===== config.mk =====
export PLATFORM = ihp-sg13g2
export DESIGN_NAME = vga_plot_sink
export DESIGN_NICKNAME = d
export VERILOG_FILES = /design/src/rtl/vga_plot_sink.sv
export SDC_FILE = /design/constraint.sdc
export NUM_CORES = 1
export LEC_CHECK = 0
export BUFFER_PORTS_ARGS = -buffer_cell sg13g2_buf_4
export CAP_MARGIN = 20
export CORE_ASPECT_RATIO = 1.1
export CORE_UTILIZATION = 45
export DETAILED_ROUTE_END_ITERATION = 7
export PLACE_DENSITY_LB_ADDON = 0.08
export SETUP_SLACK_MARGIN = 0.05
export SLEW_MARGIN = 10
export SYNTH_ARGS = -nofsm -noshare
export SYNTH_HDL_FRONTEND = slang
export SYNTH_SLANG_ARGS = --single-unit

===== constraint.sdc =====
create_clock -name clk -period 1.5 [get_ports clk]
set_input_delay 0.15 -clock clk [delete_from_list [all_inputs] [get_ports clk]]
set_output_delay 0.15 -clock clk [all_outputs]
set_load 0.1 [all_outputs]

===== src/rtl/vga_plot_sink.sv =====
// Plot-stream sink: clears a linear framebuffer after reset, then queues plots in a show-ahead FIFO for writing.
// Define PLOT_SINK_TRANSPARENT_EN to discard in-range plots whose colour equals TRANSPARENT_COLOUR.
module vga_plot_sink #(
  parameter int         X_SCREEN_PIXELS    = 320,
  parameter int         Y_SCREEN_PIXELS    = 240,
  parameter logic [2:0] BG_COLOUR          = 3'b000,
  parameter int         FIFO_DEPTH         = 8,
  parameter logic [2:0] TRANSPARENT_COLOUR = 3'b101
) (
  input  logic                                                   clk,
  input  logic                                                   iResetn,
  input  logic [$clog2(X_SCREEN_PIXELS):0]                       iX,
  input  logic [$clog2(Y_SCREEN_PIXELS):0]                       iY,
  input  logic [2:0]                                             iColour,
  input  logic                                                   iPlot,
  input  logic                                                   iNewFrame,
  output logic                                                   oReady,
  output logic [$clog2(X_SCREEN_PIXELS*Y_SCREEN_PIXELS)-1:0]     oMemAddr,
  output logic [2:0]                                             oMemData,
  output logic                                                   oMemWe,
  input  logic                                                   iMemReady,
  output logic                                                   oBusy,
  output logic [7:0]                                             oDropCount,
  output logic [7:0]                                             oClipCount,
  output logic [7:0]                                             oFrameCount
);

  localparam int XW = $clog2(X_SCREEN_PIXELS) + 1;
  localparam int YW = $clog2(Y_SCREEN_PIXELS) + 1;
  localparam int AW = $clog2(X_SCREEN_PIXELS * Y_SCREEN_PIXELS);
  localparam int PW = $clog2(FIFO_DEPTH);
  localparam int CW = PW + 1;
  localparam logic [AW-1:0] LAST_ADDR = AW'(X_SCREEN_PIXELS * Y_SCREEN_PIXELS - 1);

`ifdef PLOT_SINK_TRANSPARENT_EN
  localparam bit KEY_EN = 1'b1;
`else
  localparam bit KEY_EN = 1'b0;
`endif

  typedef enum logic {CLEAR, RUN} state_t;

  state_t          state;
  logic [AW-1:0]   clr_addr;
  logic [AW-1:0]   fifo_addr [FIFO_DEPTH];
  logic [2:0]      fifo_col  [FIFO_DEPTH];
  logic [PW-1:0]   rd_ptr, wr_ptr;
  logic [CW-1:0]   count;
  logic [7:0]      drop_cnt, clip_cnt, frame_cnt;

  logic            ready, not_empty, off_screen, key_hit, accept, push, pop;
  logic [AW-1:0]   plot_addr;

  assign ready      = (state == RUN) && (count != CW'(FIFO_DEPTH));
  assign not_empty  = (count != '0);
  assign off_screen = (iX >= XW'(X_SCREEN_PIXELS)) || (iY >= YW'(Y_SCREEN_PIXELS));
  assign key_hit    = (iColour == TRANSPARENT_COLOUR);
  // Both operands widened to the address width before the multiply-add.
  assign plot_addr  = AW'(iY) * AW'(X_SCREEN_PIXELS) + AW'(iX);
  assign accept     = iPlot && ready;
  assign push       = accept && !off_screen && !(KEY_EN && key_hit);
  assign pop        = (state == RUN) && not_empty && iMemReady;

  assign oReady      = ready;
  assign oBusy       = (state == CLEAR);
  assign oMemWe      = (state == CLEAR) || not_empty;
  assign oMemAddr    = (state == CLEAR) ? clr_addr  : fifo_addr[rd_ptr];
  assign oMemData    = (state == CLEAR) ? BG_COLOUR : fifo_col[rd_ptr];
  assign oDropCount  = drop_cnt;
  assign oClipCount  = clip_cnt;
  assign oFrameCount = frame_cnt;

  always_ff @(posedge clk) begin
    if (push) begin
      fifo_addr[wr_ptr] <= plot_addr;
      fifo_col[wr_ptr]  <= iColour;
    end
  end

  always_ff @(posedge clk) begin
    if (!iResetn) begin
      state     <= CLEAR;
      clr_addr  <= '0;
      rd_ptr    <= '0;
      wr_ptr    <= '0;
      count     <= '0;
      drop_cnt  <= '0;
      clip_cnt  <= '0;
      frame_cnt <= '0;
    end else begin
      if (iNewFrame)
        frame_cnt <= frame_cnt + 8'd1;
      if (iPlot && !ready && drop_cnt != 8'hFF)
        drop_cnt <= drop_cnt + 8'd1;
      if (accept && off_screen && clip_cnt != 8'hFF)
        clip_cnt <= clip_cnt + 8'd1;

      case (state)
        CLEAR: begin
          if (iMemReady) begin
            if (clr_addr == LAST_ADDR) begin
              state    <= RUN;
              clr_addr <= '0;
            end else begin
              clr_addr <= clr_addr + AW'(1);
            end
          end
        end
        RUN: ;
        default: state <= CLEAR;
      endcase

      if (push) wr_ptr <= wr_ptr + PW'(1);
      if (pop)  rd_ptr <= rd_ptr + PW'(1);
      if (push && !pop)
        count <= count + CW'(1);
      else if (pop && !push)
        count <= count - CW'(1);
    end
  end

endmodule

==> results.md, run 1 <==
* Drt wl/cell at 24.80 µm
* Fmax at 672.5 MHz
* Min-delay worst type: in2reg
* Worst path cell trace: buf_16 > buf_8 > mux4_1 > nor2b_1 > a21oi_2 > a21oi_2 > buf_8
* Worst EP required at 1350 ps
* R2R Path Start: state
* Global route total overflow at 0
* Seq cells post-synth at 215
* Hold Path Origin: iResetn
* Initial antenna violation count at 0
* Final hold slack at 33.93 ps
* Worst IR Drop VDD at a little over 8000 µV
* Ys Warns at 1
* Final Hold Fails at 0
* Yosys top cell area share at 0.5309
* Total number of vias at just under 8000
* Num rows at 57
* Outcome: finished clean
* Share of cells above drive strength 1 at 0.1968
* Avg Synthesized Cell Area at a little under 20 µm²
* CP Data Arrival Time at about 1300 ps
* H-tree level count at 2
* Via density at 5.491
* Worst-Margin Slew at roughly 310 ps
* Critical path peak fanout at 8
* Top delay family on crit path: buffers and inverters
* Max-slew violations at 0
* Global Route Usage Sum at 0.07674
* Critical Setup Path Class: reg2out
* Slew HR at 0.8763
* Post-synthesis cell area at 0.01984 mm²
* CTS tree: built
* Routed wl Metal3 at 15.48 mm
* CP bufs+invs at 3
* I/O Pins at 74
* Critical path launch point type: flop
* Vias in the first global route at between 8000 and 9000
* Maximum buffer depth of the clock tree at 3
* Metal4 wire len at 130 µm
* Pin count of the biggest net entering global routing at 9
* First-pass DRT Iterations at 4
* Critical-path top delay cell: dfrbpq_2
* PwrDens at 502.5 mW/mm²
* Die height at 255.2 µm
* Detail Placement HPWL at 26.71 mm
* Sequential fraction of the synthesis area at 0.5309
* Skew final at 7.428 ps
* Die width at 235.2 µm
* Clock sinks at 215
* Clock-pin transition on the worst setup and hold timing paths at 30 ps
* Port buffer count at 73
* Nets@finish at 1450
* Core Box Area at 0.04302 mm²
* Final Setup Violations at 0
* CP Depth at 7
* Area Growth Syn to Fin at 31.67%
* Leak at approximately 1200 nW
* Max-fanout violation count at 0
* Worst setup path endpoint: oMemAddr[6]
* Final min period at 1487 ps
* Tcrit/Tclk final at 0.9914
* Num CTS Buffers at 32
* Metal2 WL at 19.69 mm
* Fill count at 2161
* Final Wtd Congestion at 0.4518
* Setup crit end kind: primary output
* Tap cells at 0
* R2r endpoint: fifo_addr[5][0]
* Distinct cells, synth at 36
* Post-route ant nets at 0
* Initial DRC count at 332
* Max-Cap Viols at 0
* Footprint of the multi-input gates at 0.008698 mm²
* Initial Utilization at 0.4611
* Largest stage delay, worst path at 220 ps
* Post-synth top area cell: dfrbpq_1
* Register area at 0.01055 mm²
* Reg2Reg Depth at 10
* Drt total wl at 35.30 mm
* Worst-Skew Late Latency at 310 ps
* Util after Layout at 0.6072
* ANT cells at 0
* Reg2reg setup slack at 60 ps
* Clock root cell: buf_8
* Syn Inst Count at about 1000
* Top cells by area, synth: dfrbpq_1 (53%), mux2_1 (8.9%), mux4_1 (7.7%), nand2_1 (3.7%), nor2_1 (3.6%)
* DRC viols at 0
* First-pass GRT wire length at approximately 55 mm
* Full die area at ~0.06 mm²
* Max layer used: Metal4
* RSZ-0062 raised after global routing: yes
[registers in the layout (all words and copies together), names as in the netlist, named ones only]
signal       flops
fifo_addr      136
fifo_col        24
clr_addr        17
oClipCount       8
oDropCount       8
oFrameCount      8
count            4
rd_ptr           3
wr_ptr           3
state            1
[power by group]
group / total (mW) / switching, mW / internal (mW)
logic: 0.718 / 0.434 / 0.284
clock network: 4.58 / 1.64 / 2.94
registers: 7.82 / 0.0185 / 7.81
[cell families (layout without fill, tap and decap cells)]
family / after synthesis / count (layout) / share of synthesized area
buffers and inverters: 108 / 315 / 0.04564
AO/OA/AOI/OAI: 154 / 154 / 0.07279
flip-flops: 215 / 215 / 0.5309
other: 1 / 215 / 0.0003658
AND/OR/NAND/NOR: 313 / 313 / 0.1306
multiplexers: 137 / 137 / 0.1655
XOR/XNOR: 74 / 74 / 0.05414
[final cells by class]
cell class | count | area share
clock inverter | 1 | 0.0002084
sequential | 215 | 0.4038
tie | 215 | 0.05973
multi-input combinational | 678 | 0.3330
timing repair buffer | 260 | 0.1450
inverter | 21 | 0.005140
clock buffer | 33 | 0.05314
[cells in the mapped netlist]
cell and n:
nor2b_1 25, a21oi_1 68, nand3_1 23, nor2_2 2, nand3b_1 2, dfrbpq_1 215
or4_2 1, a221oi_1 3, mux4_1 40, nand4_1 19, and3_1 7, buf_4 7
o21ai_1 73, nor3_2 1, buf_1 53, nor3_1 8, or4_1 1, xor2_1 33
inv_2 1, xnor2_1 41, a21oi_2 1, or2_1 1, nand2b_1 9, a21o_1 5
nand2_1 102, nor4_1 3, or3_1 2, buf_8 4, tiehi 1, a22oi_1 4
inv_1 20, mux2_1 97, nor2_1 98, buf_2 23, and2_1 7, and4_1 2
[metal layers]
layer	track usage	up-vias
Metal1	-	4291
Metal2	0.1866	3486
Metal3	0.1257	36
Metal4	0	0
Metal5	0	-
[timing repair]
action                     4_1_cts  5_1_grt
gates cloned                     0        0
hold buffers                     0        0
setup buffers                    7       11
setup endpoints to repair       49      135
gates resized for setup         76       38
pin swaps                        6        9
[worst min-delay path by stage]
stage               slack (ps)  depth (start not counted)          endpoint
global placement           270                          2  fifo_addr[4][13]
global route                10                          2     oDropCount[1]
floorplan                  260                          2  fifo_addr[4][10]
finish                      30                          2     oDropCount[1]
detailed placement         280                          2   fifo_addr[7][8]
CTS                         20                          2     oDropCount[1]
[per-stage QoR]
step           instances  setup slack [ps]  cell area (µm²)  total power [mW]  TNS (ps)
2_1_floorplan       1216            -90.54            21620             8.319    -701.3
3_3_place_gp        1371            -241.4            23770             8.584    -25460
3_5_place_dp        1371            -240.2            23770             8.585    -26030
4_1_cts             1412            -25.19            25730             13.17    -95.24
5_1_grt             1423            -77.55            26120             13.46    -949.2
6_report            1423             12.94            26120             13.13         0
[cell usage in the layout (no fill, tap or decap), types with 3 or more instances in the layout]
master	Yosys	layout
nand2b_1	9	9
o21ai_1	73	73
tiehi	1	215
dfrbpq_2	0	8
nor2b_1	25	14
nor2_2	2	5
mux2_1	97	97
a21o_1	5	4
nand2_2	0	5
and3_1	7	6
nor2b_2	0	11
a21oi_1	68	30
a221oi_1	3	3
inv_1	20	19
nor3_2	1	3
mux4_1	40	40
a21oi_2	1	39
dfrbpq_1	215	207
buf_4	7	64
xor2_1	33	33
nor3_1	8	6
xnor2_1	41	41
nand2_1	102	97
buf_16	0	38
buf_1	53	92
nand3_1	23	23
buf_2	23	33
a22oi_1	4	4
nand4_1	19	19
and2_1	7	6
nor2_1	98	95
buf_8	4	66
No activity file was read; power rests on OpenSTA's default activity.
==> run 2, diff against run 1 <==
clock period = 1.75 ns   (was 1.5 ns; I/O delays follow)
==> run 2 against run 1 <==
Against the previous run: sequential share of layout area up 2.8 points; wire length down 3.7%; sequential cell count unchanged; combinational power down 20%; setup slack better by 140 ps; power down 15%; critical path type unchanged; largest cell class unchanged.
==> results.md, run 2 (synthesis gave the netlist of run 1 again) <==
* R2r endpoint: fifo_addr[3][4]
* Reg2Reg Depth at 7
* Worst-Skew Late Latency at 300 ps
* Switching Share at 0.1589
* Min-delay worst type: in2reg
* Combinational group share of total power at 0.051
* Largest stage delay, worst path at 240 ps
* Worst path cell trace: buf_8 > buf_2 > mux4_1 > nor2b_1 > a21oi_1 > a21oi_2 > buf_4
* Max-fanout violation count at 0
* Most frequent cells in the layout: tiehi (215), dfrbpq_1 (213), nand2_1 (102)
* Final Setup Violations at 0
* Critical path peak fanout at 8
* Tap cells at 0
* CP Data Arrival Time at ~1400 ps
* Vias in the first global route at 7849
* Most common cell after layout, fill and taps aside: tiehi
* Cts-stage hold buffer count at 0
* Reg2reg setup slack at 180 ps
* Clock-pin transition on the worst setup and hold timing paths at roughly 30 ps
* Total number of vias at ~7500
* Final min period at between 1500 and 2000 ps
* Skew final at approximately 5.4 ps
* Max-slew violations at 0
* H-tree level count at 2
* Num CTS Buffers at 32
* Power, Total at 11.20 mW
* Util after Layout at 0.5675
* Maximum buffer depth of the clock tree at 3
* Worst EP required at between 1500 and 2000 ps
* Clock sinks at around 220
* Hold Path Origin: iResetn
* Top delay family on crit path: buffers and inverters
* Final Hold Fails at 0
* Core Box Area at 0.04302 mm²
* R2R Path Start: count[0]
* Leak at 1310 nW
* Detail Placement HPWL at around 26 mm
* Top reg by flops: fifo_addr
* Num rows at 57
* Largest register FFs at 136
* Clock root cell: buf_8
* Slew HR at 0.8427
* Register area at around 0.011 mm²
* I/O Pins at 74
* Post-route ant nets at 0
* Pin count of the biggest net entering global routing at 9
* Critical path launch point type: flop
* Share of cells above drive strength 1 at 0.1395
* Largest registers: fifo_addr (136), fifo_col (24), clr_addr (17)
* Switch Pwr at 1.779 mW
* Die width at around 240 µm
* Initial Utilization at 0.4611
* Dpl ws at -36.77 ps
* Critical Setup Path Class: reg2out
* WHS Endpoint: oDropCount[3]
* Cell Int Power at 9.417 mW
* Register share of total power at 0.599
* ANT cells at 0
* First-pass GRT wire length at 52.80 mm
* Setup crit end kind: primary output
* Global Route Usage Sum at 0.07445
* PwrDens at 458.6 mW/mm²
* Outcome: finished clean
* Worst IR Drop VDD at 5776 µV
* Tcrit/Tclk final at 0.9117
* Nets@finish at 1382
* Fill count at 2266
* Global route total overflow at 0
* DRC viols at 0
* PnR worst setup slack at ~150 ps
* Fmax at 626.8 MHz
* Max-Cap Viols at 0
* Initial DRC count at 372
* Port buffer count at 73
* First-pass DRT Iterations at 4
* Hold depth at 2
* CTS tree: built
* Final hold slack at 65.85 ps
* Worst-Margin Slew at 394.4 ps
* Drt wl/cell at 25.09 µm
* Die height at 255.2 µm
* Footprint of the multi-input gates at around 0.0085 mm²
* Initial antenna violation count at 0
* CP bufs+invs at 3
* Via density at 5.520
* Area Growth Syn to Fin at 23.07%
* Final Wtd Congestion at between 0.4 and 0.5
* RSZ-0062 raised after global routing: no
* Full die area at ~0.060 mm²
* Setup TNS Final at 0 ps
* Clock power share at 0.350
* Critical-path top delay cell: dfrbpq_2
* Drt total wl at 33.99 mm
==> run 2: changes by cell type in the layout (fill, tap and decap cells not counted), moves of 6 or more <==
cell / delta
buf_8: -48
buf_4: +23
buf_1: -20
a21oi_1: +13
a21oi_2: -13
buf_2: -13
buf_16: -10
nor2b_1: +10
nor2b_2: -10
dfrbpq_1: +6
dfrbpq_2: -6
==> run 2: stage by stage <==
step / cell area (µm²) / std cells
finish: 24420 / 1355
global route: 24420 / 1355
CTS: 24330 / 1353
detailed placement: 22860 / 1319
global placement: 22860 / 1319
floorplan: 21490 / 1216
==> run 2: area by class of cell <==
type / count / share of cell area
Sequential cell: 215 / 0.4315
Multi-Input combinational cell: 678 / 0.3495
Timing Repair Buffer: 192 / 0.09311
Tie cell: 215 / 0.06391
Clock buffer: 33 / 0.05685
Inverter: 21 / 0.004904
Clock inverter: 1 / 0.0002229
==> run 2: worst max path at each step <==
stage	startpoint	end	slack, ps	cells past startpoint
floorplan	flop	oMemData[0]	70	5
global placement	iY[3]	fifo_addr[4][16]	30	11
detailed placement	iX[7]	fifo_addr[2][6]	-40	9
CTS	flop	oMemData[1]	40	6
global route	flop	oMemAddr[8]	50	6
finish	flop	oMemAddr[0]	150	7
==> run 2: per-layer routing <==
layer / routed length (µm) / share of wire / vias to the layer above / global-route usage
Metal5: 0 / 0 / - / 0
Metal2: 18300 / 0.54 / 3261 / 0.1809
Metal1: - / - / 4165 / -
Metal4: 286 / 0.0084 / 0 / 0
Metal3: 15400 / 0.45 / 53 / 0.1221
==> run 2: power by group through the flow <==
stage | combinational [mW] | sequential [mW] | clock (mW)
detailed placement | 0.569 | 6.76 | 0
finish | 0.571 | 6.70 | 3.92
floorplan | 0.338 | 6.79 | 0
CTS | 0.572 | 6.70 | 3.97
global route | 0.632 | 6.70 | 4.15
global placement | 0.568 | 6.76 | 0
==> run 2: repair_timing <==
action / CTS / global route
resized for setup: 15 / 12
gates cloned: 0 / 0
endpoints found under the setup margin: 19 / 53
setup buffers: 0 / 2
==> run 3, diff against run 2 <==
RECOVER_POWER = 100   (was not set)
==> run 3 against run 2 <==
Against the previous run: wire length about the same; power decreased by 0.10%; maximum frequency decreased by 2.2%; sequential cell count unchanged; critical endpoint is now fifo_addr[6][1]; critical path type is now reg2reg; final cell count unchanged; register-to-register slack got worse by 60 ps.
==> results.md, run 3 (synthesis gave the netlist of run 1 again) <==
* Most common cell after layout, fill and taps aside: tiehi
* Clock sinks at 215
* Worst EP required at 1930 ps
* Global route total overflow at 0
* Setup crit end kind: flop
* R2r endpoint: fifo_addr[6][1]
* Critical path peak fanout at 7
* Worst IR Drop VDD at 5543 µV
* Critical path launch point type: flop
* First-pass DRT Iterations at 4
* Clock-pin transition on the worst setup and hold timing paths at 30 ps
* DRC viols at 0
* Skew final at 3.979 ps
* Pin count of the biggest net entering global routing at 9
* Global Route Usage Sum at 0.07445
* Num rows at 57
* Post-route ant nets at 0
* Die width at 235.2 µm
* CTS tree: built
* Top reg by flops: fifo_addr
* Leak at 1317 nW
* Reg2Reg Depth at 8
* Hold depth at 3
* Max-Cap Viols at 0
* Final Wtd Congestion at roughly 0.46
* H-tree level count at 2
* Vias in the first global route at 7849
* R2R Path Start: state
* WHS Endpoint: state
* First-pass GRT wire length at 52.80 mm
* Final Hold Fails at 0
* Initial DRC count at 363
* Core Box Area at between 0.04 and 0.05 mm²
* Total number of vias at 7501
* Combinational group share of total power at 0.050
* Maximum buffer depth of the clock tree at 3
* Tap cells at 0
* Placed inst area at 0.02286 mm²
* Num CTS Buffers at 32
* Switching Share at 0.1591
* PwrDens at roughly 460 mW/mm²
* Min-delay worst type: in2reg
* Full die area at 0.06003 mm²
* Hold Path Origin: iMemReady
* Worst-Skew Late Latency at about 300 ps
* RSZ-0062 raised after global routing: no
* Die height at around 260 µm
* Nets@finish at about 1400
* Initial Utilization at 0.4611
* ANT cells at 0
* Cts-stage hold buffer count at 0
* Critical Setup Path Class: reg2reg
* CP Data Arrival Time at between 1500 and 2000 ps
* Final Cell Area at 0.02408 mm²
* Clock root cell: buf_8
* Register share of total power at 0.599
* Tcrit/Tclk final at 0.9323
* Largest registers: fifo_addr (136), fifo_col (24), clr_addr (17)
* Fmax at 612.9 MHz
* Area Growth Syn to Fin at 21.37%
* Drt wl/cell at 25.09 µm
* Max-fanout violation count at 0
* Outcome: finished clean
* Via density at 5.536
* Power, Total at 11.19 mW
* I/O Pins at 74
* Worst-Margin Slew at between 400 and 500 ps
* Port buffer count at 73
* Initial antenna violation count at 0
* Largest register FFs at approximately 140
* Drt total wl at approximately 34 mm
* Most frequent cells in the layout: tiehi (215), dfrbpq_1 (213), buf_1 (110)
* Slew HR at 0.8258
* Share of cells above drive strength 1 at 0.1085
* Reg2reg setup slack at approximately 120 ps
* Final min period at 1632 ps
* Clock power share at 0.351
* Detail Placement HPWL at 26.12 mm
* Max-slew violations at 0
* Final Setup Violations at 0
* Switch Pwr at 1.779 mW
* Cell Int Power at about 9.4 mW
==> run 3: power by group through the flow <==
stage | clock network (mW) | logic (mW) | registers, mW
2_1_floorplan | 0 | 0.338 | 6.79
3_3_place_gp | 0 | 0.568 | 6.76
3_5_place_dp | 0 | 0.569 | 6.76
4_1_cts | 3.97 | 0.572 | 6.70
5_1_grt | 4.15 | 0.621 | 6.70
6_report | 3.92 | 0.558 | 6.70
==> run 3: layout make-up <==
cell class / count / area (µm²)
fillers: 2307 / 18940
flip-flops and latches: 215 / 10540
multi-input cells: 678 / 8522
repair buffers: 192 / 1950
tie cells: 215 / 1560
clock buffers: 33 / 1388
inverters: 21 / 116.1
clock inverters: 1 / 5.443
==> run 3: how the worst max path moves through the flow <==
stage / from / end / slack, ps
floorplan: flop / oMemData[0] / 70
finish: state / fifo_addr[6][1] / 120
CTS: flop / oMemData[1] / 40
global placement: iY[3] / fifo_addr[4][16] / 30
detailed placement: iX[7] / fifo_addr[2][6] / -40
global route: flop / oMemAddr[10] / 30
==> run 3: worst max-delay path, stage by stage, from the launching register on <==
cell	delay, ps
dfrbpq_1	190
inv_1	150
a21o_1	220
nor3_2	150
nor2b_2	210
nand3_1	100
buf_1	150
buf_2	170
mux2_1	160
==> run 3: stage by stage <==
stage / worst slack, ps / setup TNS (ps) / cells / hold WS (ps) / util
floorplan: 65.90 / 0 / 1216 / 262.2 / -
global placement: 34.34 / 0 / 1319 / 271.5 / 0.5314
detailed placement: -36.77 / -632.9 / 1319 / 277.1 / 0.5314
CTS: 44.28 / 0 / 1353 / 43.32 / 0.5654
global route: 27.36 / 0 / 1355 / 59.20 / 0.5597
finish: 118.4 / 0 / 1355 / 71.45 / 0.5597
==> run 3: repair_timing <==
item                                   CTS  global route
setup buffers                            0             2
gates resized for setup                 15            12
setup endpoints to repair               19            53
endpoints found under the hold margin    0             0
==> run 3: layer usage <==
| metal | track usage | wire, µm | up-vias | part of all wire |
|---|---|---|---|---|
| Metal5 | 0 | 0 | - | 0 |
| Metal2 | 0.1809 | 18310 | 3276 | 0.54 |
| Metal3 | 0.1221 | 15330 | 62 | 0.45 |
| Metal4 | 0 | 351 | 0 | 0.010 |
| Metal1 | - | - | 4163 | - |
